The PDK used here is ASAP7 with modified .lib files: the timing, capacitance and power values were changed, while the .lef, .gds and wire RC files are unchanged. All results below are for the modified .lib, and differ from what the original PDK gives.

**config.mk**
```make
export PLATFORM = asap7
export DESIGN_NAME = conv_lane_scheduler
export DESIGN_NICKNAME = d
export VERILOG_FILES = /design/src/rtl/conv_lane_scheduler.sv
export SDC_FILE = /design/constraint.sdc
export NUM_CORES = 1
export LEC_CHECK = 0
export BUFFER_PORTS_ARGS = -buffer_cell BUFx2_ASAP7_75t_R
export CORE_ASPECT_RATIO = 1.4
export CORE_MARGIN = 2
export CORE_UTILIZATION = 51
export CORNER = TC
export CTS_BUF_LIST = BUFx16f_ASAP7_75t_R
export DETAILED_ROUTE_END_ITERATION = 8
export PLACE_DENSITY = 0.8
export SYNTH_ARGS = -nofsm -noshare
export SYNTH_HDL_FRONTEND = slang
export SYNTH_SLANG_ARGS = --single-unit
export TC_NLDM_LIB_FILES = /design/modified/asap7sc7p5t_AO_RVT_TT_nldm_211120.lib /design/modified/asap7sc7p5t_INVBUF_RVT_TT_nldm_220122.lib /design/modified/asap7sc7p5t_OA_RVT_TT_nldm_211120.lib /design/modified/asap7sc7p5t_SIMPLE_RVT_TT_nldm_211120.lib /design/modified/asap7sc7p5t_SEQ_RVT_TT_nldm_220123.lib
export TNS_END_PERCENT = 5
```
**constraint.sdc**
```tcl
# times in ps, capacitances in fF
create_clock -name clk -period 329 [get_ports clk]
set_input_delay 65.8 -clock clk [delete_from_list [all_inputs] [get_ports clk]]
set_output_delay 65.8 -clock clk [all_outputs]
set_load 1 [all_outputs]
```
**src/rtl/conv_lane_scheduler.sv**
```systemverilog
// Control sequencer for the P-lane convolution datapath: issues x/filter reads,
// steers the MAC accumulators and strobes one block store per P outputs.
module conv_lane_scheduler #(
  parameter int ADDRX = 6,
  parameter int ADDRF = 6,
  parameter int LENX  = 64,
  parameter int LENF  = 33,
  parameter int P     = 8,
  localparam int SIZE = LENX - LENF + 1
) (
  input  logic               clk,
  input  logic               reset,
  input  logic               read_done_x,
  input  logic               write_done,
  input  logic               all_done,
  output logic [P*ADDRX-1:0] m_addr_read_x,
  output logic [ADDRF-1:0]   m_addr_read_f,
  output logic               clr_acc,
  output logic               en_acc,
  output logic               valid_op,
  output logic [ADDRX-1:0]   start_addr,
  output logic [P-1:0]       lane_valid,
  output logic               conv_done,
  output logic               busy,
  output logic [2:0]         fsm_state
);

  localparam int NBLK = (SIZE + P - 1) / P;
  localparam int KW   = (LENF > 1) ? $clog2(LENF) : 1;
  localparam int BW   = (NBLK > 1) ? $clog2(NBLK) : 1;
  localparam int AW   = ADDRX + 1;

  typedef enum logic [2:0] {
    S_IDLE  = 3'd0,
    S_ISSUE = 3'd1,
    S_DRAIN = 3'd2,
    S_STORE = 3'd3,
    S_WAIT  = 3'd4,
    S_DONE  = 3'd5
  } state_t;

  // Handshake: read_done_x is a level sampled only in S_IDLE; write_done is
  // sampled only in S_WAIT; all_done is sampled only in S_DONE. valid_op is a
  // single-cycle strobe with no back-pressure.

  state_t         state, state_n;
  logic [KW-1:0]  k, k_n;
  logic [BW-1:0]  blk, blk_n;
  logic [AW-1:0]  base;
  logic [AW-1:0]  lane_sum [P];
  logic [P-1:0]   lane_valid_n;
  logic           addr_act;

  always_ff @(posedge clk or negedge reset) begin
    if (!reset) begin
      state      <= S_IDLE;
      k          <= '0;
      blk        <= '0;
      en_acc     <= 1'b0;
      start_addr <= '0;
      lane_valid <= '0;
    end else begin
      state  <= state_n;
      k      <= k_n;
      blk    <= blk_n;
      // Read data lags the address by one cycle, so accumulation trails issue.
      en_acc <= (state == S_ISSUE);
      if (state == S_DRAIN) begin
        start_addr <= base[ADDRX-1:0];
        lane_valid <= lane_valid_n;
      end
    end
  end

  always_comb begin
    state_n = state;
    k_n     = k;
    blk_n   = blk;
    case (state)
      S_IDLE: begin
        if (read_done_x) begin
          state_n = S_ISSUE;
          k_n     = '0;
          blk_n   = '0;
        end
      end
      S_ISSUE: begin
        if (k == KW'(LENF - 1)) state_n = S_DRAIN;
        else                    k_n     = k + KW'(1);
      end
      S_DRAIN: state_n = S_STORE;
      S_STORE: state_n = S_WAIT;
      S_WAIT: begin
        if (write_done) begin
          if (blk == BW'(NBLK - 1)) begin
            state_n = S_DONE;
          end else begin
            state_n = S_ISSUE;
            blk_n   = blk + BW'(1);
            k_n     = '0;
          end
        end
      end
      S_DONE: begin
        if (all_done) begin
          state_n = S_IDLE;
          blk_n   = '0;
          k_n     = '0;
        end
      end
      default: state_n = S_IDLE;
    endcase
  end

  // One spare bit keeps blk*P+i+k from wrapping before the clamp.
  assign base     = AW'(blk) * AW'(P);
  assign addr_act = (state == S_ISSUE) || (state == S_DRAIN);

  always_comb begin
    m_addr_read_x = '0;
    m_addr_read_f = '0;
    lane_valid_n  = '0;
    for (int i = 0; i < P; i++) begin
      lane_sum[i] = base + AW'(i) + AW'(k);
      if (lane_sum[i] > AW'(LENX - 1)) lane_sum[i] = AW'(LENX - 1);
      if (addr_act) m_addr_read_x[i*ADDRX +: ADDRX] = lane_sum[i][ADDRX-1:0];
      lane_valid_n[i] = ((base + AW'(i)) < AW'(SIZE));
    end
    if (addr_act) m_addr_read_f = ADDRF'(k);
  end

  assign clr_acc   = (state == S_ISSUE) && (k == '0);
  assign valid_op  = (state == S_STORE);
  assign conv_done = (state == S_DONE);
  assign busy      = (state != S_IDLE);
  assign fsm_state = state;

endmodule

```
**asap7_excerpts/config.mk**
```make
# From asap7/config.mk (excerpt)
# The design's config.mk overrides what is set with ?=.
export DONT_USE_CELLS          = *x1p*_ASAP7* *xp*_ASAP7*
export DONT_USE_CELLS          += SDF* ICG*
export PLACE_DENSITY ?= 0.60
export MIN_ROUTING_LAYER       ?= M2
export MIN_CLK_ROUTING_LAYER   ?= M4
export MAX_ROUTING_LAYER       ?= M7
```
**asap7_excerpts/tech.lef**
```lef
# From asap7/lef/asap7_tech_1x_201209.lef (excerpt)
LAYER M2
  TYPE ROUTING ;
  DIRECTION HORIZONTAL ;
  WIDTH 0.018 ;
  PITCH 0.045 0.036 ;
END M2
LAYER M3
  TYPE ROUTING ;
  DIRECTION VERTICAL ;
  PITCH 0.036 ;
  WIDTH 0.018 ;
END M3
LAYER M4
  TYPE ROUTING ;
  DIRECTION HORIZONTAL ;
  PITCH 0.048 ;
  WIDTH 0.024 ;
END M4
LAYER M5
  TYPE ROUTING ;
  DIRECTION VERTICAL ;
  PITCH 0.048 ;
  WIDTH 0.024 ;
END M5
LAYER M6
  TYPE ROUTING ;
  DIRECTION HORIZONTAL ;
  PITCH 0.064 ;
  WIDTH 0.032 ;
END M6
LAYER M7
  TYPE ROUTING ;
  DIRECTION VERTICAL ;
  PITCH 0.064 ;
  WIDTH 0.032 ;
  TYPE ROUTING ;
  DIRECTION VERTICAL ;
END M7
# From asap7/lef/asap7sc7p5t_28_R_1x_220121a.lef (excerpt)
SITE asap7sc7p5t
  CLASS CORE ;
  SIZE 0.054 BY 0.270 ;
END asap7sc7p5t
```
**asap7_excerpts/setRC.tcl**
```tcl
# From asap7/setRC.tcl (excerpt)
# Resistance in kohm and capacitance in fF, per um of wire. Final timing uses extracted values instead.
set_layer_rc -layer M2 -resistance 4.62311E-02 -capacitance 1.84542E-01
set_layer_rc -layer M3 -resistance 3.63251E-02 -capacitance 1.53955E-01
set_layer_rc -layer M4 -resistance 2.03083E-02 -capacitance 1.89434E-01
set_layer_rc -layer M5 -resistance 1.93005E-02 -capacitance 1.71593E-01
set_layer_rc -layer M6 -resistance 1.18619E-02 -capacitance 1.76146E-01
set_layer_rc -layer M7 -resistance 1.25311E-02 -capacitance 1.47030E-01
set_wire_rc -signal -resistance 3.23151E-02 -capacitance 1.73323E-01
set_wire_rc -clock -resistance 5.13971E-02 -capacitance 1.44549E-01
```
**asap7_excerpts/modified/cells.lib**
```liberty
/* modified .lib (not the original values) */
/* An excerpt, not the whole library; the values are the modified ones that the flow read. Cells:
   for some kinds of gate, the type with the most instances after synthesis (run 1). Some cells of
   the worst setup path after synthesis (run 1) are included. Some of that path's arcs have their
   delay table, with only the index points near the path's slews and loads. Of an arc's conditions,
   only those that set its delay on the path are kept. Further tables are examples, with their first
   few index points only. All files have the units and conditions of the first. Everything else is
   left out. */
/* /design/modified/asap7sc7p5t_AO_RVT_TT_nldm_211120.lib (modified) */
library (asap7sc7p5t_AO_RVT_TT_nldm_211120) {
  delay_model : table_lookup;
  capacitive_load_unit (1,ff);
  leakage_power_unit : "1pW";
  time_unit : "1ps";
  voltage_unit : "1V";
  nom_voltage : 0.7;
  lu_table_template (delay_template_7x7_x1) {
    variable_1 : input_net_transition;
    variable_2 : total_output_net_capacitance;
  }
  power_lut_template (power_template_7x7_x1) {
    variable_1 : input_transition_time;
    variable_2 : total_output_net_capacitance;
  }
  cell (AO21x1_ASAP7_75t_R) {
    area : 0.08748;
    leakage_power () {
      value : 97.0664;
    }
    pin (Y) {
      direction : output;
      function : "(A1 * A2) + (B)";
      timing () {
        related_pin : "B";
        timing_sense : positive_unate;
        timing_type : combinational;
        when : "(!A1 * A2)";
        cell_rise (delay_template_7x7_x1) {
          index_1 ("20, 40");
          index_2 ("0.72, 1.44");
          values ( \
            "14.2319, 16.619", \
            "17.4248, 19.8498" \
          );
        }
      }
      internal_power () {
        related_pin : "B";
        when : "(!A1 * !A2)";
        rise_power (power_template_7x7_x1) {
          index_1 ("5, 10");
          index_2 ("0.72, 1.44");
          values ( \
            "0.0889434, 0.0925109", \
            "0.0852826, 0.0886486" \
          );
        }
      }
    }
    pin (A1) {
      direction : input;
      capacitance : 0.522663;
      rise_capacitance : 0.522663;
      fall_capacitance : 0.51463;
    }
    pin (A2) {
      direction : input;
      capacitance : 0.535819;
      rise_capacitance : 0.535819;
      fall_capacitance : 0.535433;
    }
    pin (B) {
      direction : input;
      capacitance : 0.536493;
      rise_capacitance : 0.530639;
      fall_capacitance : 0.536493;
    }
  }
}
/* /design/modified/asap7sc7p5t_INVBUF_RVT_TT_nldm_220122.lib (modified) */
library (asap7sc7p5t_INVBUF_RVT_TT_nldm_211120) {
  lu_table_template (delay_template_7x7_x1) {
    variable_1 : input_net_transition;
    variable_2 : total_output_net_capacitance;
  }
  cell (BUFx2_ASAP7_75t_R) {
    area : 0.0729;
    leakage_power () {
      value : 158.254;
    }
    pin (Y) {
      direction : output;
      function : "A";
      timing () {
        related_pin : "A";
        timing_sense : positive_unate;
        timing_type : combinational;
        cell_rise (delay_template_7x7_x1) {
          index_1 ("40, 80, 160");
          index_2 ("2.88, 5.76");
          values ( \
            "28.2464, 33.7818", \
            "35.0241, 40.5997", \
            "44.1075, 49.7744" \
          );
        }
      }
    }
    pin (A) {
      direction : input;
      capacitance : 0.635792;
      rise_capacitance : 0.635792;
      fall_capacitance : 0.635734;
    }
  }
  cell (INVx1_ASAP7_75t_R) {
    area : 0.04374;
    leakage_power () {
      value : 86.97;
    }
    pin (Y) {
      direction : output;
      function : "!A";
      timing () {
        related_pin : "A";
        timing_sense : negative_unate;
        timing_type : combinational;
        cell_rise (delay_template_7x7_x1) {
          index_1 ("5, 10");
          index_2 ("0.72, 1.44");
          values ( \
            "4.835, 6.88887", \
            "6.08955, 8.13113" \
          );
        }
      }
    }
    pin (A) {
      direction : input;
      capacitance : 0.483544;
      rise_capacitance : 0.483544;
      fall_capacitance : 0.483325;
    }
  }
}
/* /design/modified/asap7sc7p5t_OA_RVT_TT_nldm_211120.lib (modified) */
library (asap7sc7p5t_OA_RVT_TT_nldm_211120) {
  lu_table_template (delay_template_7x7_x1) {
    variable_1 : input_net_transition;
    variable_2 : total_output_net_capacitance;
  }
  power_lut_template (power_template_7x7_x1) {
    variable_1 : input_transition_time;
    variable_2 : total_output_net_capacitance;
  }
  cell (OA21x2_ASAP7_75t_R) {
    area : 0.10206;
    leakage_power () {
      value : 163.596;
    }
    pin (Y) {
      direction : output;
      function : "(A1 * B) + (A2 * B)";
      timing () {
        related_pin : "A1";
        timing_sense : positive_unate;
        timing_type : combinational;
        cell_rise (delay_template_7x7_x1) {
          index_1 ("5, 10");
          index_2 ("1.44, 2.88");
          values ( \
            "16.6176, 19.523", \
            "17.8158, 20.7193" \
          );
        }
      }
      internal_power () {
        related_pin : "B";
        when : "(!A1 * A2)";
        rise_power (power_template_7x7_x1) {
          index_1 ("5, 10, 20");
          index_2 ("1.44, 2.88");
          values ( \
            "0.205958, 0.215911", \
            "0.201568, 0.21122", \
            "0.196606, 0.201074" \
          );
        }
      }
    }
    pin (A1) {
      direction : input;
      capacitance : 0.449294;
      rise_capacitance : 0.443187;
      fall_capacitance : 0.449294;
    }
    pin (A2) {
      direction : input;
      capacitance : 0.473762;
      rise_capacitance : 0.472978;
      fall_capacitance : 0.473762;
    }
    pin (B) {
      direction : input;
      capacitance : 0.46385;
      rise_capacitance : 0.46385;
      fall_capacitance : 0.45774;
    }
  }
}
/* /design/modified/asap7sc7p5t_SIMPLE_RVT_TT_nldm_211120.lib (modified) */
library (asap7sc7p5t_SIMPLE_RVT_TT_nldm_211120) {
  lu_table_template (delay_template_7x7_x1) {
    variable_1 : input_net_transition;
    variable_2 : total_output_net_capacitance;
  }
  cell (AND2x2_ASAP7_75t_R) {
    area : 0.08748;
    leakage_power () {
      value : 154.28;
    }
    pin (Y) {
      direction : output;
      function : "(A * B)";
      timing () {
        related_pin : "B";
        timing_sense : positive_unate;
        timing_type : combinational;
        cell_rise (delay_template_7x7_x1) {
          index_1 ("5, 10");
          index_2 ("2.88, 5.76");
          values ( \
            "15.6398, 19.919", \
            "16.7602, 21.0242" \
          );
        }
      }
    }
    pin (A) {
      direction : input;
      capacitance : 0.560658;
      rise_capacitance : 0.560658;
      fall_capacitance : 0.545319;
    }
    pin (B) {
      direction : input;
      capacitance : 0.610534;
      rise_capacitance : 0.610189;
      fall_capacitance : 0.610534;
    }
  }
  cell (FAx1_ASAP7_75t_R) {
    area : 0.20412;
    leakage_power () {
      value : 186.726;
    }
    pin (CON) {
      direction : output;
      function : "(!A * !B) + (!A * !CI) + (!B * !CI)";
      timing () {
        related_pin : "CI";
        timing_sense : negative_unate;
        timing_type : combinational;
        when : "(!A * B)";
        cell_rise (delay_template_7x7_x1) {
          index_1 ("5, 10, 20");
          index_2 ("0.72, 1.44, 2.88");
          values ( \
            "15.9351, 20.9486, 30.7707", \
            "17.2622, 22.2547, 32.085", \
            "19.8577, 24.9252, 34.742" \
          );
        }
      }
    }
    pin (SN) {
      direction : output;
      function : "(A * B * !CI) + (A * !B * CI) + (!A * B * CI) + (!A * !B * !CI)";
    }
    pin (A) {
      direction : input;
      capacitance : 1.73561;
      rise_capacitance : 1.73213;
      fall_capacitance : 1.73561;
    }
    pin (B) {
      direction : input;
      capacitance : 1.89687;
      rise_capacitance : 1.89607;
      fall_capacitance : 1.89687;
    }
    pin (CI) {
      direction : input;
      capacitance : 1.41974;
      rise_capacitance : 1.41768;
      fall_capacitance : 1.41974;
    }
  }
  cell (NAND2x1_ASAP7_75t_R) {
    area : 0.08748;
    leakage_power () {
      value : 113.132;
    }
    pin (Y) {
      direction : output;
      function : "(!A) + (!B)";
      timing () {
        related_pin : "A";
        timing_sense : negative_unate;
        timing_type : combinational;
        cell_rise (delay_template_7x7_x1) {
          index_1 ("5, 10, 20");
          index_2 ("0.72, 1.44");
          values ( \
            "6.12249, 7.87137", \
            "7.13457, 8.94086", \
            "9.29291, 11.0652" \
          );
        }
      }
    }
    pin (A) {
      direction : input;
      capacitance : 0.891165;
      rise_capacitance : 0.891165;
      fall_capacitance : 0.858574;
    }
    pin (B) {
      direction : input;
      capacitance : 0.891298;
      rise_capacitance : 0.889959;
      fall_capacitance : 0.891298;
    }
  }
  cell (NOR2x1_ASAP7_75t_R) {
    area : 0.08748;
    leakage_power () {
      value : 64.009;
    }
    pin (Y) {
      direction : output;
      function : "(!A * !B)";
      timing () {
        related_pin : "A";
        timing_sense : negative_unate;
        timing_type : combinational;
        cell_rise (delay_template_7x7_x1) {
          index_1 ("5, 10");
          index_2 ("0.72, 1.44");
          values ( \
            "5.98252, 7.79102", \
            "6.95173, 8.77451" \
          );
        }
      }
    }
    pin (A) {
      direction : input;
      capacitance : 1.16158;
      rise_capacitance : 1.11794;
      fall_capacitance : 1.16158;
    }
    pin (B) {
      direction : input;
      capacitance : 1.17993;
      rise_capacitance : 1.17993;
      fall_capacitance : 1.17706;
    }
  }
  cell (OR2x2_ASAP7_75t_R) {
    area : 0.08748;
    leakage_power () {
      value : 232.788;
    }
    pin (Y) {
      direction : output;
      function : "(A) + (B)";
      timing () {
        related_pin : "B";
        timing_sense : positive_unate;
        timing_type : combinational;
        cell_rise (delay_template_7x7_x1) {
          index_1 ("10, 20");
          index_2 ("1.44, 2.88");
          values ( \
            "14.099, 16.5878", \
            "16.5113, 18.9345" \
          );
        }
      }
    }
    pin (A) {
      direction : input;
      capacitance : 0.542187;
      rise_capacitance : 0.53014;
      fall_capacitance : 0.542187;
    }
    pin (B) {
      direction : input;
      capacitance : 0.557217;
      rise_capacitance : 0.557217;
      fall_capacitance : 0.555928;
    }
  }
  cell (TIEHIx1_ASAP7_75t_R) {
    area : 0.04374;
    leakage_power () {
      value : 1.01713;
    }
    pin (H) {
      direction : output;
      function : "1";
    }
  }
  cell (XNOR2x2_ASAP7_75t_R) {
    area : 0.16038;
    leakage_power () {
      value : 378.459;
    }
    pin (Y) {
      direction : output;
      function : "(A * B) + (!A * !B)";
      timing () {
        related_pin : "A";
        timing_sense : positive_unate;
        timing_type : combinational;
        when : "B";
        cell_rise (delay_template_7x7_x1) {
          index_1 ("5, 10");
          index_2 ("1.44, 2.88, 5.76");
          values ( \
            "14.9705, 17.4971, 21.8358", \
            "15.7599, 18.286, 22.6257" \
          );
        }
      }
    }
    pin (A) {
      direction : input;
      capacitance : 0.933749;
      rise_capacitance : 0.929657;
      fall_capacitance : 0.933749;
    }
    pin (B) {
      direction : input;
      capacitance : 0.902734;
      rise_capacitance : 0.902734;
      fall_capacitance : 0.802339;
    }
  }
}
/* /design/modified/asap7sc7p5t_SEQ_RVT_TT_nldm_220123.lib (modified) */
library (asap7sc7p5t_SEQ_RVT_TT_nldm_220123) {
  lu_table_template (delay_template_7x7) {
    variable_1 : input_net_transition;
    variable_2 : total_output_net_capacitance;
  }
  power_lut_template (passive_power_template_7x1) {
    variable_1 : input_transition_time;
  }
  cell (DFFASRHQNx1_ASAP7_75t_R) {
    area : 0.37908;
    leakage_power () {
      value : 496.315;
    }
    pin (QN) {
      direction : output;
      function : "IQN";
      timing () {
        related_pin : "CLK";
        timing_sense : non_unate;
        timing_type : rising_edge;
        cell_fall (delay_template_7x7) {
          index_1 ("5, 10");
          index_2 ("1.44, 2.88, 5.76");
          values ( \
            "52.3197, 60.4945, 72.5808", \
            "53.8721, 62.0509, 74.1371" \
          );
        }
      }
    }
    pin (CLK) {
      direction : input;
      capacitance : 0.416609;
      rise_capacitance : 0.416609;
      fall_capacitance : 0.414986;
      internal_power () {
        when : "(!D * !RESETN * !SETN * !QN)";
        rise_power (passive_power_template_7x1) {
          index_1 ("5, 10, 20");
          values ( \
            "0.38183, 0.377674, 0.370696" \
          );
        }
      }
    }
    pin (D) {
      direction : input;
      capacitance : 0.505511;
      rise_capacitance : 0.505511;
      fall_capacitance : 0.50288;
    }
    pin (RESETN) {
      direction : input;
      capacitance : 0.665811;
      rise_capacitance : 0.665811;
      fall_capacitance : 0.663592;
    }
    pin (SETN) {
      direction : input;
      capacitance : 0.971505;
      rise_capacitance : 0.969516;
      fall_capacitance : 0.971505;
    }
    ff (IQN,IQNN) {
      clear : "!SETN";
      clocked_on : "CLK";
      next_state : "!D";
      preset : "!RESETN";
    }
  }
}
```
Results with the modified .lib:
Word-level counts from Yosys, hierarchy flattened
Cells that the tools add are included.
{"block": "totals", "ff_bits": 22, "input_bits": 5, "output_inout_bits": 76}
{"block": "op_classes", "eq_ne": 13, "muxes": 34, "n_reduce_logical": 10, "n_addsub": 17, "n_lt_le_gt_ge": 16}
{"operator": "$mux W6", "n": 22}
{"operator": "$gt A7 B6 Y1 const B", "n": 8}
{"operator": "$add A6 B6 Y7", "n": 7}
{"operator": "$lt A6 B6 Y1 const B", "n": 7}
{"operator": "$add A5 B3 Y6 const B", "n": 4}
{"operator": "$pmux W6 S4", "n": 1}
{"operator": "$pmux W3 S6", "n": 1}
{"operator": "$mux W3", "n": 5}
{"operator": "$add A5 B2 Y6 const B", "n": 2}
{"operator": "$ne A2 B2 Y1 const B", "n": 6}
{"operator": "$mux W2", "n": 4}
{"operator": "$add A5 B6 Y7", "n": 1}
{"operator": "$add A5 B1 Y6 const B", "n": 1}
{"operator": "$add A6 B1 Y6 const B", "n": 1}
{"operator": "$eq A3 B2 Y1 const B", "n": 2}
{"operator": "$eq A3 B3 Y1 const B", "n": 2}
{"operator": "$eq A6 B6 Y1 const B", "n": 1}
{"operator": "$logic_not A6 Y1", "n": 1}
{"operator": "$lt A5 B6 Y1 const B", "n": 1}
{"operator": "$pmux W2 S3", "n": 1}
{"operator": "$reduce_and A6 Y1", "n": 1}
{"operator": "$reduce_bool A3 Y1", "n": 2}
{"operator": "$reduce_and A5 Y1", "n": 1}
{"operator": "$reduce_and A4 Y1", "n": 1}
{"operator": "7 further kinds", "n": 7}

Depth between registers and ports, before layout
Gate-level depths: netlist (run 1).
{"block": "depth", "depth_word": 5, "depth_mapped": 8, "depth_no_buf": 6}

Worst setup path after synthesis (run 1)
Ideal clock, no wire load.
{"block": "synth_path", "path_kind": "reg2out", "start": "register blk[0]", "end": "output m_addr_read_x[24]", "required_ps": 263.2, "path_stages_with_launch": 8, "arrival_time_ps": 219.5, "slack_ps": 43.7, "path_buffers": 2, "path_cell_list": "DFFASRHQNx1 > BUFx4f > OR2x2 > FAx1 > BUFx2 > AO21x1 > AND2x2 > OR2x2"}
{"block": "synth_between", "elab_chain_cells": 5}
{"element": "start, declared", "line_no": "48", "text": "logic [BW-1:0] blk, blk_n;"}
{"element": "start signal, assigned", "line_no": "65", "text": "blk <= blk_n;"}
{"element": "$add A5 B3 Y6", "line_no": "124", "text": "lane_sum[i] = base + AW'(i) + AW'(k);"}
{"element": "$add A6 B6 Y7", "line_no": "124"}
{"element": "$gt A7 B6 Y1", "line_no": "125", "text": "if (lane_sum[i] > AW'(LENX - 1)) lane_sum[i] = AW'(LENX - 1);"}
{"element": "$mux W6", "line_no": "125"}
{"element": "$mux W6", "line_no": "126", "text": "if (addr_act) m_addr_read_x[i*ADDRX +: ADDRX] = lane_sum[i][ADDRX-1:0];"}
{"element": "end, declared", "line_no": "16", "text": "output logic [P*ADDRX-1:0] m_addr_read_x,"}
Every way passes these cells.

Final worst setup path (run 1)
{"block": "layout_path", "start": "register k[3]", "end": "output m_addr_read_x[33]"}
{"block": "layout_between", "elab_chain_cells": 4}
{"element": "start, declared", "line_no": "47", "text": "logic [KW-1:0] k, k_n;"}
{"element": "start signal, assigned", "line_no": "64", "text": "k <= k_n;"}
{"element": "$add A6 B6 Y7 (*)", "line_no": "124"}
{"element": "$gt A7 B6 Y1", "line_no": "125"}
{"element": "$mux W6 (*)", "line_no": "125"}
{"element": "$mux W6 (*)", "line_no": "126"}
Every way passes the cells marked *; elsewhere a longest branch is shown, timed or not.

Cells and area after synthesis (run 1), for the excerpt's cell types
{"cell_type": "AO21x1", "n": 38, "total_area_um2": 3.324}
{"cell_type": "OA21x2", "n": 26, "total_area_um2": 2.654}
{"cell_type": "BUFx2", "n": 22, "total_area_um2": 1.604}
{"cell_type": "DFFASRHQNx1", "n": 15, "total_area_um2": 5.686}
{"cell_type": "AND2x2", "n": 15, "total_area_um2": 1.312}
{"cell_type": "INVx1", "n": 14, "total_area_um2": 0.612}
{"cell_type": "XNOR2x2", "n": 12, "total_area_um2": 1.925}
{"cell_type": "NAND2x1", "n": 12, "total_area_um2": 1.050}
{"cell_type": "OR2x2", "n": 11, "total_area_um2": 0.962}
{"cell_type": "NOR2x1", "n": 9, "total_area_um2": 0.787}
{"cell_type": "FAx1", "n": 4, "total_area_um2": 0.816}
{"cell_type": "TIEHIx1", "n": 1, "total_area_um2": 0.044}
{"cell_type": "types not in the excerpt (23)", "n": 61, "total_area_um2": 6.998}
{"cell_type": "total", "n": 240, "total_area_um2": 27.775}

Slew, load and delay along the worst setup path after synthesis (run 1)
Ideal clock, no wire load.
{"block": "synth_launch", "path_kind": "reg2out", "launch_clock_arrival_ps": 0.0}
{"cell_type": "DFFASRHQNx1", "arc": "CLK->QN", "edges": "rise->fall", "input_transition_ps": 0.0, "load_cap_fF": 4.99, "arc_delay_ps": 67.8, "out_arrival_ps": 67.8}
{"cell_type": "BUFx4f", "arc": "A->Y", "edges": "fall->fall", "input_transition_ps": 46.4, "load_cap_fF": 6.45, "arc_delay_ps": 31.2, "out_arrival_ps": 99.0}
{"cell_type": "OR2x2", "arc": "B->Y", "edges": "fall->fall", "input_transition_ps": 15.1, "load_cap_fF": 1.42, "arc_delay_ps": 18.5, "out_arrival_ps": 117.5}
{"cell_type": "FAx1", "arc": "CI->CON", "edges": "fall->rise", "input_transition_ps": 8.0, "load_cap_fF": 1.65, "arc_delay_ps": 23.2, "out_arrival_ps": 140.7}
{"cell_type": "BUFx2", "arc": "A->Y", "edges": "rise->rise", "input_transition_ps": 47.9, "load_cap_fF": 4.88, "arc_delay_ps": 33.4, "out_arrival_ps": 174.1}
{"cell_type": "AO21x1", "arc": "B->Y", "edges": "rise->rise", "input_transition_ps": 23.6, "load_cap_fF": 0.61, "arc_delay_ps": 14.4, "out_arrival_ps": 188.6}
{"cell_type": "AND2x2", "arc": "B->Y", "edges": "rise->rise", "input_transition_ps": 7.8, "load_cap_fF": 3.24, "arc_delay_ps": 16.8, "out_arrival_ps": 205.4}
{"cell_type": "OR2x2", "arc": "B->Y", "edges": "rise->rise", "input_transition_ps": 13.2, "load_cap_fF": 1.00, "arc_delay_ps": 14.1, "out_arrival_ps": 219.5}
{"block": "synth_capture", "arrival_time_ps": 219.5, "required_ps": 263.2, "slack_ps": 43.7}

Results with the modified .lib:
==> run metrics, run 1 <==
P&R area growth vs syn 28.77%; cell taking the most area after synthesis DFFASRHQNx1; status complete, no violations; Port-buffer cells 76; clk buf depth 2; placed cell count approximately 370; initial core utilization 53.90%; Worst EP required 263 ps; Synth top cells by count AO21x1, OA21x2, BUFx2, AND2x2, DFFASRHQNx1; Yosys warning count 1; Mean Syn Cell Area 0.1157 µm²; TritonCTS buffer count 3; reg2reg end blk[1]; minimum clock period around 320 ps; Seq/Total Area, Yosys around a fifth; chip height about 13 µm; Final ANT Viol Nets 0; Worst VDD drop 5.509 mV; Top FF cell, synth DFFASRHQNx1; maxcap violations 0; DP Area 34.23 µm²; FF-to-FF setup slack 96 ps; Wirelength per Cell 1.864 µm; kind of critical path flop to output pin; CP Capture Type output pin; # nets final 331; GR Overflow Total 0; final hold viol count 0; Area contributors post-synth DFFASRHQNx1, AO21x1, OA21x2; Crit path arrival time 254 ps; vias post-DR 2346; post-route clock period utilization between 90% and 100%; most common cell in the netlist AO21x1; GPL Wtd Cong ~0.54; Core Rows 31; Core Area roughly 52 µm²; first-pass GRT wire length 1101 µm; final setup vio count 0; Initial DRC Count 53; setup TNS 0 ps; Post-Route WL 714 µm; Fmax 3125 MHz; synthesized area 27.78 µm²; clock root cell BUFx16f; RSZ-0062 raised after global routing false; Post-Syn Instances 240; Tot GR Track Use 6.419%; share of the synthesized area in the top cell type roughly a fifth; Slew HR 72.87%; clk sinks 15; post-synthesis cell type count 35; Die X between 10 and 15 µm; Design Area, Final between 30 and 40 µm²; vias in the first global route roughly 2100; Layout Cells excl Fill 383; vias per cell between 6 and 7; Setup crit start kind flop; # diodes 0; Worst Hold Class primary input to asynchronous set/reset pin; layout cell share with drive strength beyond 1 between 50% and 60%; Clk Latency, worst-skew pair 33 ps; die area 130.3 µm²; CP Max Fanout 8; pwr/cell area 28570 nW/µm²; Pre-Repair DR Iteration Count 2; H-tree Lvls 1; clock skew ~1.1 ps; Worst R2R Path Depth 6; measured slew at the worst slew-check pin between 80 and 90 ps; I/O pins between 80 and 90; reg2reg start fsm_state[2]; static leakage 41.39 nW; final routed DRC violation total 0; Synth async-reset ratio between 90% and 100%; register bit count reported by yosys 15; Clk pin slew, worst setup/hold paths 8 ps; max-slew violation count 0; DPL Wire Length 597.8 µm; pin count of the biggest net entering global routing 41; CTS tree done
worst max-delay path by stage:
stage | startpoint | endpoint | slack, ps | cells after the start
floorplan | blk[0] | m_addr_read_x[24] | 44 | 7
global placement | k[3] | m_addr_read_x[31] | 40 | 7
detailed placement | k[3] | m_addr_read_x[33] | 37 | 7
CTS | k[3] | m_addr_read_x[31] | 1 | 7
global route | k[3] | m_addr_read_x[33] | 1 | 7
finish | k[3] | m_addr_read_x[33] | 9 | 7
per-layer routing:
layer / vias to the layer above / global-route usage (%) / wire length, µm
M7: - / 0 / 0
M6: 0 / 0 / 0
M5: 0 / 1.811 / 35
M4: 39 / 2.013 / 77
M3: 165 / 14.21 / 365
M2: 1220 / 12.77 / 236
M1: 922 / - / -
cells by family after synthesis:
family	Yosys count	synth area share [%]
XOR/XNOR	21	12.18
AND/OR/NAND/NOR	69	22.57
buffers and inverters	50	12.60
other	2	0.3150
adder cells (fa/ha/maj)	5	3.412
flip-flops	15	20.47
AO/OA/AOI/OAI	78	28.45
report_power, final:
group,internal [W],total (W),switching (W)
Clock,0.0000890,0.000113,0.0000236
Sequential,0.000109,0.000138,0.0000286
Combinational,0.000463,0.000772,0.000308
registers in the layout, indices dropped and copies added, names as in the netlist:
register and count:
lane_valid 1, en_acc 1, start_addr 2, k 6, blk 2, fsm_state 3
placed cells by master, fill, tap and decap left out, types with 6 or more instances in the layout:
cell         synthesis  final
BUFx2               22     76
AO21x1              38     38
OA21x2              26     26
DFFASRHQNx1         15     15
TIEHIx1              1     15
INVx1               14     14
AND2x2              15     14
BUFx3                5     14
NAND2x1             12     12
XNOR2x2             12     12
AND3x1              11     11
OR2x2               11     11
NOR2x1               9      9
XOR2x2               8      8
OR3x1                6      6
critical path: stages (launching register included):
cell and delay [ps]:
DFFASRHQNx1 72, BUFx3 32, XOR2x2 28, AND2x4 18
AO21x1 18, AND2x2 17, AO21x1 17, BUFx2 18
through the flow:
step	power (W)	setup WS (ps)	util, %	hold slack, ps
after floorplan	0.0007006	43.72	-	46.75
after global placement	0.0008936	39.96	66.44	58.88
after detailed placement	0.0008965	36.86	66.44	58.38
after CTS	0.001011	1.390	68.45	40.11
after global routing	0.001064	1.102	69.41	40.90
final	0.001022	8.977	69.41	39.39
final cells by class:
class,count,area [µm²]
Multi-Input combinational cell,173,18.56
Sequential cell,15,5.686
Fill cell,289,15.76
Timing Repair Buffer,91,6.911
Inverter,19,0.9331
Tie cell,19,0.8311
Clock inverter,1,0.07290
Clock buffer,3,0.9623
Tap cell,62,1.808
repair_timing:
action | CTS | global route
gates resized for setup | 0 | 1
endpoints found under the setup margin | 0 | 20
hold buffers | 0 | 0
setup buffers | 0 | 5
Note: power is estimated with default switching activity, not from simulation.
==> inputs of run 2 (changes only) <==
--- a/config.mk
+++ b/config.mk
@@ -6,9 +6,11 @@
 export NUM_CORES = 1
 export LEC_CHECK = 0
 export BUFFER_PORTS_ARGS = -buffer_cell BUFx2_ASAP7_75t_R
-export CORE_ASPECT_RATIO = 1.4
+export CELL_PAD_IN_SITES_DETAIL_PLACEMENT = 2
+export CELL_PAD_IN_SITES_GLOBAL_PLACEMENT = 2
+export CORE_ASPECT_RATIO = 0.9
 export CORE_MARGIN = 2
-export CORE_UTILIZATION = 51
+export CORE_UTILIZATION = 30
 export CORNER = TC
 export CTS_BUF_LIST = BUFx16f_ASAP7_75t_R
 export DETAILED_ROUTE_END_ITERATION = 8
Results with the modified .lib:
==> run 2 against run 1 <==
- critical path depth unchanged
- global-route usage down 1.0 points
- sequential share of layout area up 0.085 points
- clock skew up 0.052 ps
- clock-buffer cell count unchanged
- via count up 3.1%
- worst hold slack better by 0.22 ps
- largest power group unchanged
==> run metrics, run 2 (same netlist as run 1, synthesis figures left out) <==
status complete, no violations; GPL Wtd Cong 0.5387 (-0.39%); M2 Usage GRT 12.34% (-0.43 points); Setup crit start kind flop; Final ANT Viol Nets 0 (unchanged); vias in the first global route 2339 (+9.4%); measured slew at the worst slew-check pin 105.2 ps (+18.35 ps); max-slew violation count 0 (unchanged); Wirelength per Cell 2.200 µm (+18%); total power 0.001011 W (-1.1%); I/O pins 81 (unchanged); clock skew 1.202 ps (+0.05193 ps); final setup margin 10.32 ps (+1.339 ps); final setup vio count 0 (unchanged); max reg flops 6 (unchanged); Worst Hold Class primary input to asynchronous set/reset pin; fillcell total 602 (+110%); first-pass GRT wire length 1322 µm (+20%); die area 185.7 µm² (+42%); commonest non-fill, non-tap cell in the layout BUFx2; pin count of the biggest net entering global routing 41 (unchanged); minimum clock period 318.7 ps (-1.339 ps); Top reg by flops k; maxcap violations 0 (unchanged); Fmax 3138 MHz (+0.42%); TritonCTS buffer count 3 (unchanged); RSZ-0062 raised after global routing false; pwr/cell area 28410 nW/µm² (-0.55%); GR M3 Demand/Resource 10.81% (-3.4 points); Post-Route WL 847 µm (+19%); CP Max Fanout 5 (-3); Die X 14.14 µm (+38%); Initial DRC Count 47 (-11%); GRT M4 Usage 1.871% (-0.14 points); setup TNS 0 ps (unchanged); clock root cell BUFx16f; vias post-DR 2419 (+3.1%); DPL Wire Length 696.8 µm (+17%); static leakage 40.69 nW (-1.7%); CP Capture Type output pin; Post-Place Setup Slack 34.94 ps (-1.919 ps); post-route clock period utilization 96.86% (-0.41 points); Port-buffer cells 76 (unchanged); chip height 13.13 µm (+3.1%); final routed DRC violation total 0 (unchanged); clk sinks 15 (unchanged); Clk Latency, worst-skew pair 33 ps (about the same); clk buf depth 2 (unchanged); Pre-Repair DR Iteration Count 3 (+1); Crit path arrival time 253 ps (about the same); CTS tree done; vias per cell 6.283 (+2.6%); H-tree Lvls 1 (unchanged); Slew HR 67.13% (-5.7 points); most frequent cells in the layout BUFx2, AO21x1, OA21x2; # nets final 329 (-0.60%); initial core utilization 31.04% (-23 points); Worst EP required 263 ps (about the same); Clk pin slew, worst setup/hold paths 8 ps (about the same); final hold viol count 0 (unchanged); CTS hold repair buffers 0 (unchanged); kind of critical path flop to output pin; Core Rows 33 (+6.5%); GR Overflow Total 0 (unchanged); Tot GR Track Use 5.401% (-1.0 points); # diodes 0 (unchanged); Worst R2R Path Depth 6 (unchanged); gr busiest metal M2; P&R area growth vs syn 28.08%; layout cell share with drive strength beyond 1 56.11% (-0.27 points); Worst VDD drop 6.732 mV (+22%); Core Area 89.49 µm² (+74%)
-- run 2: worst max-delay path, cell delays in order, from the launching register on --
cell	delay [ps]
DFFASRHQNx1	59
BUFx3	27
INVx1	14
FAx1	38
OA21x2	25
XNOR2x2	22
AO21x1	15
BUFx2	18
-- run 2: per-stage QoR --
stage / instances / utilization, % / hold slack [ps] / cell area [µm²]
3_3_place_gp: 379 / 38.42 / 58.68 / 34.38
2_1_floorplan: 257 / - / 46.75 / 28.52
4_1_cts: 384 / 39.64 / 40.21 / 35.47
6_report: 385 / 39.75 / 39.61 / 35.58
3_5_place_dp: 379 / 38.42 / 58.36 / 34.38
5_1_grt: 385 / 39.75 / 40.69 / 35.58
-- run 2: area by class of cell --
cell class,count,area [µm²],area share [%]
multi-input cells,173,18.52,52.05
inverters,19,0.9331,2.623
flip-flops and latches,15,5.686,15.98
tie cells,19,0.8311,2.336
clock buffers,3,0.9623,2.705
clock inverters,1,0.04374,0.1230
repair buffers,89,6.678,18.77
well taps,66,1.925,5.410
-- run 2: per-layer routing --
layer / routed length [µm] / vias to the layer above
M4: 63 / 52
M7: 0 / -
M3: 407 / 115
M6: 0 / 0
M2: 347 / 1334
M5: 28 / 0
M1: - / 918
-- run 2: path summary, 6_finish.rpt --
check                         startpoint           endpoint  slack [ps]
max                               blk[0]  m_addr_read_x[34]          10
min                                reset      lane_valid[6]          40
max reg2reg                         k[1]               k[4]          90
min reg2reg                start_addr[3]      start_addr[3]          58
max in group asynchronous          reset       fsm_state[1]         276
min in group clk           start_addr[3]      start_addr[3]          58
-- run 2: power breakdown --
group	switching [W]	internal, W	total [W]
Clock	0.0000228	0.0000882	0.000111
Sequential	0.0000243	0.000109	0.000133
Combinational	0.000315	0.000452	0.000767
Total	0.000362	0.000649	0.00101
-- run 2: timing repair --
| item | in CTS | in global routing |
|---|---|---|
| endpoints found under the setup margin | 4 | 11 |
| gates resized for setup | 0 | 1 |
| setup buffers | 1 | 1 |
| pin swaps | 0 | 0 |
==> inputs of run 3 (changes only) <==
--- a/config.mk
+++ b/config.mk
@@ -14,7 +14,7 @@
 export CORNER = TC
 export CTS_BUF_LIST = BUFx16f_ASAP7_75t_R
 export DETAILED_ROUTE_END_ITERATION = 8
-export PLACE_DENSITY = 0.8
+export PLACE_DENSITY = 0.92
 export SYNTH_ARGS = -nofsm -noshare
 export SYNTH_HDL_FRONTEND = slang
 export SYNTH_SLANG_ARGS = --single-unit
Results with the modified .lib:
==> run 3 against run 2 <==
- sequential power is essentially flat
- clock skew grew 0.10 ps
- critical path depth is the same
- cell count is the same
- highest routed layer unchanged
- non-clock buffer count is the same
- largest cell class unchanged
- worst setup slack lost 0.98 ps
- global-route usage grew 0.15 points
- critical endpoint unchanged
- via count shrank 0.25%
- wire length grew 1.9%
==> run metrics, run 3 (same netlist as run 1, synthesis figures left out) <==
GPL Wtd Cong 0.5445 (+1.1%); RSZ-0062 raised after global routing false; CP Capture Type output pin; vias post-DR 2413 (-0.25%); TritonCTS buffer count 3 (unchanged); Slew HR 71.56% (+4.4 points); CTS hold repair buffers 0 (unchanged); Clk pin slew, worst setup/hold paths 8 ps (about the same); reg2reg end k[4]; vias per cell 6.268 (-0.25%); minimum clock period 319.7 ps (+0.9815 ps); final setup vio count 0 (unchanged); die area 185.7 µm² (unchanged); chip height 13.13 µm (unchanged); Crit path arrival time 254 ps (about the same); DPL Wire Length 718.2 µm (+3.1%); measured slew at the worst slew-check pin 91.01 ps (-14.16 ps); GR Overflow Total 0 (unchanged); first-pass GRT wire length 1336 µm (+1.1%); pwr/cell area 28470 nW/µm² (+0.19%); pin count of the biggest net entering global routing 41 (unchanged); Tot GR Track Use 5.548% (+0.15 points); Layout Cells excl Fill 385 (unchanged); Setup crit start kind flop; initial core utilization 31.04% (unchanged); maxcap violations 0 (unchanged); # diodes 0 (unchanged); Core Rows 33 (unchanged); P&R area growth vs syn 28.45%; Worst EP required 263 ps (about the same); Die X 14.14 µm (unchanged); clock root cell BUFx16f; # nets final 329 (unchanged); max reg flops 6 (unchanged); post-route clock period utilization 97.16% (+0.30 points); placed cell count 380 (+0.26%); Worst VDD drop 5.687 mV (-16%); vias in the first global route 2396 (+2.4%); clock skew 1.304 ps (+0.1028 ps); Final Util 39.87% (+0.11 points); clk buf depth 2 (unchanged); fillcell total 591 (-1.8%); Worst R2R Path Depth 6 (unchanged); layout cell share with drive strength beyond 1 56.11% (unchanged); clk sinks 15 (unchanged); CTS tree done; CP Max Fanout 9 (+4); Fmax 3128 MHz (-0.31%); final hold viol count 0 (unchanged); M3 wire len 428 µm (+5.2%); FF-to-FF setup slack 74 ps (-15 ps); Top reg by flops k; status complete, no violations; commonest non-fill, non-tap cell in the layout BUFx2; Final ANT Viol Nets 0 (unchanged); M4 routed WL 76 µm (+21%); H-tree Lvls 1 (unchanged); Core Area 89.49 µm² (unchanged); Worst Hold Class primary input to asynchronous set/reset pin; max-slew violation count 0 (unchanged); Port-buffer cells 76 (unchanged); kind of critical path flop to output pin; most frequent cells in the layout BUFx2, AO21x1, OA21x2; Wirelength per Cell 2.242 µm (+1.9%); Clk Latency, worst-skew pair 33 ps (about the same); I/O pins 81 (unchanged); Post-Route WL 863 µm (+1.9%); reg2reg start k[1]; static leakage 41.10 nW (+1.0%); Initial DRC Count 66 (+40%); Pre-Repair DR Iteration Count 2 (-1); setup TNS 0 ps (unchanged); M2 WL 329 µm (-5.2%); final routed DRC violation total 0 (unchanged)
-- run 3: area by class of cell --
cell class              instances  area (µm²)  share of cell area [%]
flip-flops and latches         15       5.686                   15.94
inverters                      19      0.9331                   2.615
multi-input cells             173       18.50                   51.86
clock inverters                 1     0.07290                  0.2043
tie cells                      19      0.8311                   2.329
repair buffers                 89       6.765                   18.96
clock buffers                   3      0.9623                   2.697
well taps                      66       1.925                   5.394
-- run 3: how the worst max path moves through the flow --
stage,start,to,depth (start not counted)
2_1_floorplan,blk[0],m_addr_read_x[24],7
3_3_place_gp,k[3],m_addr_read_x[40],7
3_5_place_dp,k[3],m_addr_read_x[34],7
4_1_cts,k[3],m_addr_read_x[34],7
5_1_grt,blk[1],m_addr_read_x[28],7
6_report,blk[0],m_addr_read_x[34],7
-- run 3: timing repair --
item	in CTS	in global routing
setup buffers	0	1
resized for setup	0	3
endpoints found under the setup margin	0	13
-- run 3: per-stage QoR --
stage	power, W	hold WS, ps	area, µm²	setup slack (ps)
2_1_floorplan	0.0007006	46.75	28.52	43.72
3_3_place_gp	0.0009000	58.53	34.47	43.04
3_5_place_dp	0.0009096	59.01	34.47	39.30
4_1_cts	0.001025	40.90	35.50	3.130
5_1_grt	0.001059	40.66	35.68	0.1245
6_report	0.001016	40.50	35.68	9.334
-- run 3: power breakdown --
group	total, W	switching [W]	internal [W]
registers	0.000134	0.0000246	0.000109
clock network	0.000114	0.0000248	0.0000890
logic	0.000768	0.000316	0.000452
-- run 3: layer usage --
metal	vias up	track usage [%]	part of all wire, %
M7	-	0	0
M6	0	0	0
M5	0	0.9800	3.4
M4	53	2.194	8.8
M3	129	11.86	50
M2	1312	11.69	38
M1	919	-	-
-- run 3: worst max-delay path, cell delays in order (launching register included) --
cell         delay [ps]
DFFASRHQNx1          52
BUFx5                31
INVx1                15
FAx1                 39
OA21x2               26
XNOR2x2              22
AO21x1               15
BUFx2                18
